$ cat src/rtl/inst_rr_scheduler.sv
// Round-robin owner for one shared resource across the child instances of a root module.
// One-hot grants are held until done, a dropped request, or the hold-time limit.
module inst_rr_scheduler #(
  parameter int unsigned NUM_INST = 5,
  parameter int unsigned MAX_HOLD = 16,
  localparam int unsigned IDW = (NUM_INST > 1) ? $clog2(NUM_INST) : 1
) (
  input  logic                clk,
  input  logic                rst,
  input  logic                enable,
  input  logic [NUM_INST-1:0] req,
  input  logic [NUM_INST-1:0] done,
  output logic [NUM_INST-1:0] grant,
  output logic [IDW-1:0]      grant_id,
  output logic                busy,
  output logic                timeout_pulse,
  output logic [IDW-1:0]      timeout_id
);

  // Counter only needs to reach MAX_HOLD-1.
  localparam int unsigned HCW = (MAX_HOLD > 2) ? $clog2(MAX_HOLD) : 1;
  localparam logic [HCW-1:0] HoldLast = HCW'((MAX_HOLD > 0) ? MAX_HOLD - 1 : 0);
  localparam logic [IDW-1:0] LastId = IDW'(NUM_INST - 1);

  typedef enum logic [0:0] {StIdle, StGrant} state_e;

  state_e              state_q, state_d;
  logic [IDW-1:0]      ptr_q, ptr_d;
  logic [HCW-1:0]      hold_cnt_q, hold_cnt_d;
  logic [NUM_INST-1:0] grant_q, grant_d;
  logic [IDW-1:0]      grant_id_q, grant_id_d;
  logic                busy_q, busy_d;
  logic                tpulse_q, tpulse_d;
  logic [IDW-1:0]      tid_q, tid_d;

  logic           win_found;
  logic [IDW-1:0] win_id;
  logic           own_done;
  logic           own_req;
  logic           hold_expired;
  logic           release_now;
  logic [IDW-1:0] ptr_after_owner;

  // Search starts at the pointer and wraps past NUM_INST-1 back to 0.
  always_comb begin
    int unsigned idx;
    win_found = 1'b0;
    win_id    = '0;
    idx       = 0;
    for (int unsigned i = 0; i < NUM_INST; i++) begin
      idx = (32'(ptr_q) + i) % NUM_INST;
      if (!win_found && req[idx[IDW-1:0]]) begin
        win_found = 1'b1;
        win_id    = idx[IDW-1:0];
      end
    end
  end

  assign own_done        = done[grant_id_q];
  assign own_req         = req[grant_id_q];
  assign hold_expired    = (MAX_HOLD != 0) && (hold_cnt_q == HoldLast);
  assign release_now     = own_done || !own_req || hold_expired;
  assign ptr_after_owner = (grant_id_q == LastId) ? '0 : grant_id_q + IDW'(1);

  always_comb begin
    state_d    = state_q;
    ptr_d      = ptr_q;
    hold_cnt_d = hold_cnt_q;
    grant_d    = grant_q;
    grant_id_d = grant_id_q;
    busy_d     = busy_q;
    tpulse_d   = 1'b0;
    tid_d      = tid_q;

    unique case (state_q)
      StIdle: begin
        if (enable && win_found) begin
          state_d    = StGrant;
          grant_d    = NUM_INST'(1) << win_id;
          grant_id_d = win_id;
          busy_d     = 1'b1;
          hold_cnt_d = '0;
        end
      end
      StGrant: begin
        hold_cnt_d = hold_cnt_q + HCW'(1);
        if (release_now) begin
          state_d = StIdle;
          grant_d = '0;
          busy_d  = 1'b0;
          ptr_d   = ptr_after_owner;
          // A done or request drop in the final cycle wins over the timeout.
          if (!own_done && own_req) begin
            tpulse_d = 1'b1;
            tid_d    = grant_id_q;
          end
        end
      end
      default: state_d = StIdle;
    endcase
  end

  always_ff @(posedge clk or posedge rst) begin
    if (rst) begin
      state_q    <= StIdle;
      ptr_q      <= '0;
      hold_cnt_q <= '0;
      grant_q    <= '0;
      grant_id_q <= '0;
      busy_q     <= 1'b0;
      tpulse_q   <= 1'b0;
      tid_q      <= '0;
    end else begin
      state_q    <= state_d;
      ptr_q      <= ptr_d;
      hold_cnt_q <= hold_cnt_d;
      grant_q    <= grant_d;
      grant_id_q <= grant_id_d;
      busy_q     <= busy_d;
      tpulse_q   <= tpulse_d;
      tid_q      <= tid_d;
    end
  end

  assign grant         = grant_q;
  assign grant_id      = grant_id_q;
  assign busy          = busy_q;
  assign timeout_pulse = tpulse_q;
  assign timeout_id    = tid_q;

endmodule

$ cat config.mk
export PLATFORM = asap7
export DESIGN_NAME = inst_rr_scheduler
export DESIGN_NICKNAME = d
export VERILOG_FILES = /design/src/rtl/inst_rr_scheduler.sv
export SDC_FILE = /design/constraint.sdc
export NUM_CORES = 1
export LEC_CHECK = 0
export BUFFER_PORTS_ARGS = -buffer_cell BUFx4_ASAP7_75t_R
export CAP_MARGIN = 0
export CORE_ASPECT_RATIO = 1.1
export CORE_MARGIN = 1.2
export CORE_UTILIZATION = 50
export CORNER = BC
export CTS_CLUSTER_SIZE = 30
export DETAILED_ROUTE_END_ITERATION = 10
export GPL_TIMING_DRIVEN = 0
export PLACE_DENSITY = 0.72
export SLEW_MARGIN = 10
export SYNTH_ARGS = -nofsm -noshare
export SYNTH_HDL_FRONTEND = slang
export SYNTH_SLANG_ARGS = --single-unit
$ cat constraint.sdc
# times in ps, capacitances in fF
create_clock -name clk -period 370 [get_ports clk]
set_input_delay 74 -clock clk [delete_from_list [all_inputs] [get_ports clk]]
set_output_delay 74 -clock clk [all_outputs]
set_load 0.5 [all_outputs]
==> flow_metrics.tcl <==
set metrics [dict create \
    status "finished clean" \
    cts_setup_buffers 0 \
    yosys-top-cells-area "DFFASRHQNx1 (29%), OA21x2 (7.0%), AO21x1 (5.7%), NAND2x1 (4.4%), NOR2x1 (4.4%)" \
    htree_levels 1 \
    fin_area_um2 33.02 \
    setup_violations 0 \
    yosysWarnings 1 \
    drtIter0Drc 55 \
    startpoint_type "flip-flop" \
    ctsHoldBuffers 0 \
    grt_pass1_wl_um 898 \
    routedWlPerCell_um 1.648 \
    multi_input_area_um2 16.61 \
    crit_start "ptr_q[2]" \
    endpoint_kind "flip-flop" \
    synthDistinctLibCells 40 \
    drv_cap 0 \
    die_h_um 10.21 \
    vias_per_cell 6.508 \
    clock_path_buffers 2 \
    synth_seq_cells 21 \
    drt_pre_antenna_iters 3 \
    tns_ps 0 \
    place.port_buffers 24 \
    path_max_fanout 10 \
    cts.sinks 21 \
    routed_wirelength_um 539 \
    rsz0062_at_grt "no" \
    hold_viol 0 \
    ys_seq_area_share_pct 28.68 \
    crit_required_ps 393 \
    num_vias 2128 \
    p_leak_nw 18.07 \
    die_x_um 9.504 \
    grt_pass1_vias 1882 \
    ant_nets 0 \
    ir_drop_mv 4.089 \
    synth_top_area_share_pct 28.68 \
    tightest_slew_ps 127.3 \
    maxSlewHeadroom_pct 60.22 \
    fin_crit_ps 294.7 \
    placed_area_um2 32.72 \
    track_usage_pct 7.211 \
    netlist_area_um2 27.76 \
    clkTransAtPathRegs_ps 30 \
    place.gp.congestion 0.5422 \
    core_um2 53.07 \
    cts-root-buf "BUFx2" \
    fill_cells 307 \
    maxSlewViolCount 0 \
    clock_skew_ps 3.748 \
    whs_ps 39.67 \
    path_class "reg -> reg" \
    synth_largest_area_cell "DFFASRHQNx1" \
    rows 28 \
    finalCritPeriodShare_pct 79.66 \
    die_area_um2 97.07 \
    cts_resized 0 \
    synth_ff_type "DFFASRHQNx1" \
    drive_above_1_share_pct 36.53 \
    r2r-start "ptr_q[2]" \
    area_delta_synth_final_pct 18.96 \
    insertion_delay_ps 36 \
    globalRouteOverflowTotal 0 \
    min_from "busy" \
    io-pin-count 26 \
    cts_tree "done" \
    arrival_ps 318 \
    drc 0 \
    grt_max_degree 22 \
    power_density_nw_per_um2 28320 \
    syn_avg_cell_area_um2 0.1245 \
    dp_hpwl_um 441.7 \
    final_nets 285 \
    seq_area_um2 7.961 \
    synth_cells 223 \
    hold_class "reg -> reg" \
    async_flop_share_pct 100.0 \
    fmax_mhz 3393 \
    cts_inserted_buffers 3 \
    antenna_cells 0 \
    start_util_pct 52.31 \
]
layout make-up:
class                   count  share of cell area (%)
repair buffers             24                   7.417
multi-input cells         158                   50.29
inverters                  27                   3.753
flip-flops and latches     21                   24.11
tie cells                  21                   2.781
clock inverters             1                  0.2649
plain buffers              16                   5.784
well taps                  56                   4.945
clock buffers               3                  0.6623
flip-flops by register name, indices dropped and copies added, names as in the netlist:
signal	flops
grant	5
hold_cnt_q	4
grant_id	3
ptr_q	3
timeout_id	3
busy	1
state_q	1
timeout_pulse	1
final timing paths:
kind / cells past startpoint / endpoint / slack (ps)
max reg2reg: 11 / grant[0] / 75
min reg2reg: 1 / busy / 40
min in group asynchronous: 2 / grant_id[0] / 69
max: 11 / grant[0] / 75
max in group asynchronous: 2 / state_q / 277
min: 1 / busy / 40
metrics by stage:
step | power, mW | utilization (%) | setup slack, ps | instances
6_report | 0.9353 | 62.23 | 75.27 | 327
3_3_place_gp | 0.8949 | 61.65 | 66.39 | 323
4_1_cts | 0.9390 | 62.23 | 76.73 | 327
5_1_grt | 0.9770 | 62.23 | 64.07 | 327
2_1_floorplan | 0.7950 | - | 97.40 | 243
3_5_place_dp | 0.8984 | 61.65 | 65.75 | 323
layer usage:
layer / share of wire, % / routed length [µm] / track usage (%)
M4: 6.7 / 36 / 1.317
M2: 38 / 207 / 16.38
M6: 0 / 0 / 0
M7: 0 / 0 / 0
M5: 2.2 / 12 / 1.695
M3: 52 / 282 / 15.33
cell usage in the layout, fill, tap and decap left out, types with 7 or more instances in the layout:
master,instances
AND2x2,7
AND3x1,9
AO21x1,18
AOI21x1,8
BUFx2,10
BUFx4,24
DFFASRHQNx1,21
INVx1,26
NAND2x1,14
NOR2x1,14
OA211x2,8
OA21x2,19
OAI21x1,9
OR3x1,11
TIEHIx1,21
report_power, final:
group          internal (mW)  switching, mW
Combinational          0.368          0.364
Clock                 0.0129         0.0285
Sequential             0.135         0.0276
Total                  0.516          0.420
worst max-delay path: stages (launching register included):
cell and delay [ps]:
DFFASRHQNx1 52, BUFx12f 19, BUFx12f 17, BUFx12f 15, OA22x2 17, OA21x2 18, OAI21x1 20, OR2x2 23
OA21x2 20, AND2x4 19, AND4x2 32, AO32x2 22
logic make-up (layout without fill, tap and decap cells):
family,Yosys count,after routing,synth area share [%]
buffers and inverters,43,71,11.34
AO/OA/AOI/OAI,80,80,32.20
flip-flops,21,21,28.68
AND/OR/NAND/NOR,73,73,24.74
XOR/XNOR,5,5,2.889
other,1,21,0.1576
cell usage after synthesis (3+ instances only):
| library cell | number |
|---|---|
| DFFASRHQNx1 | 21 |
| OR3x1 | 11 |
| AOI21x1 | 8 |
| OR2x2 | 6 |
| AOI22x1 | 4 |
| BUFx12f | 3 |
| AND3x1 | 9 |
| INVx1 | 26 |
| AO32x1 | 6 |
| BUFx2 | 7 |
| OA211x2 | 8 |
| AND4x1 | 3 |
| NAND2x1 | 14 |
| NOR2x1 | 14 |
| AO21x1 | 18 |
| OAI21x1 | 9 |
| XOR2x2 | 3 |
| BUFx3 | 4 |
| AND2x2 | 7 |
| OA21x2 | 19 |
Note: power is estimated with default switching activity, not from simulation.
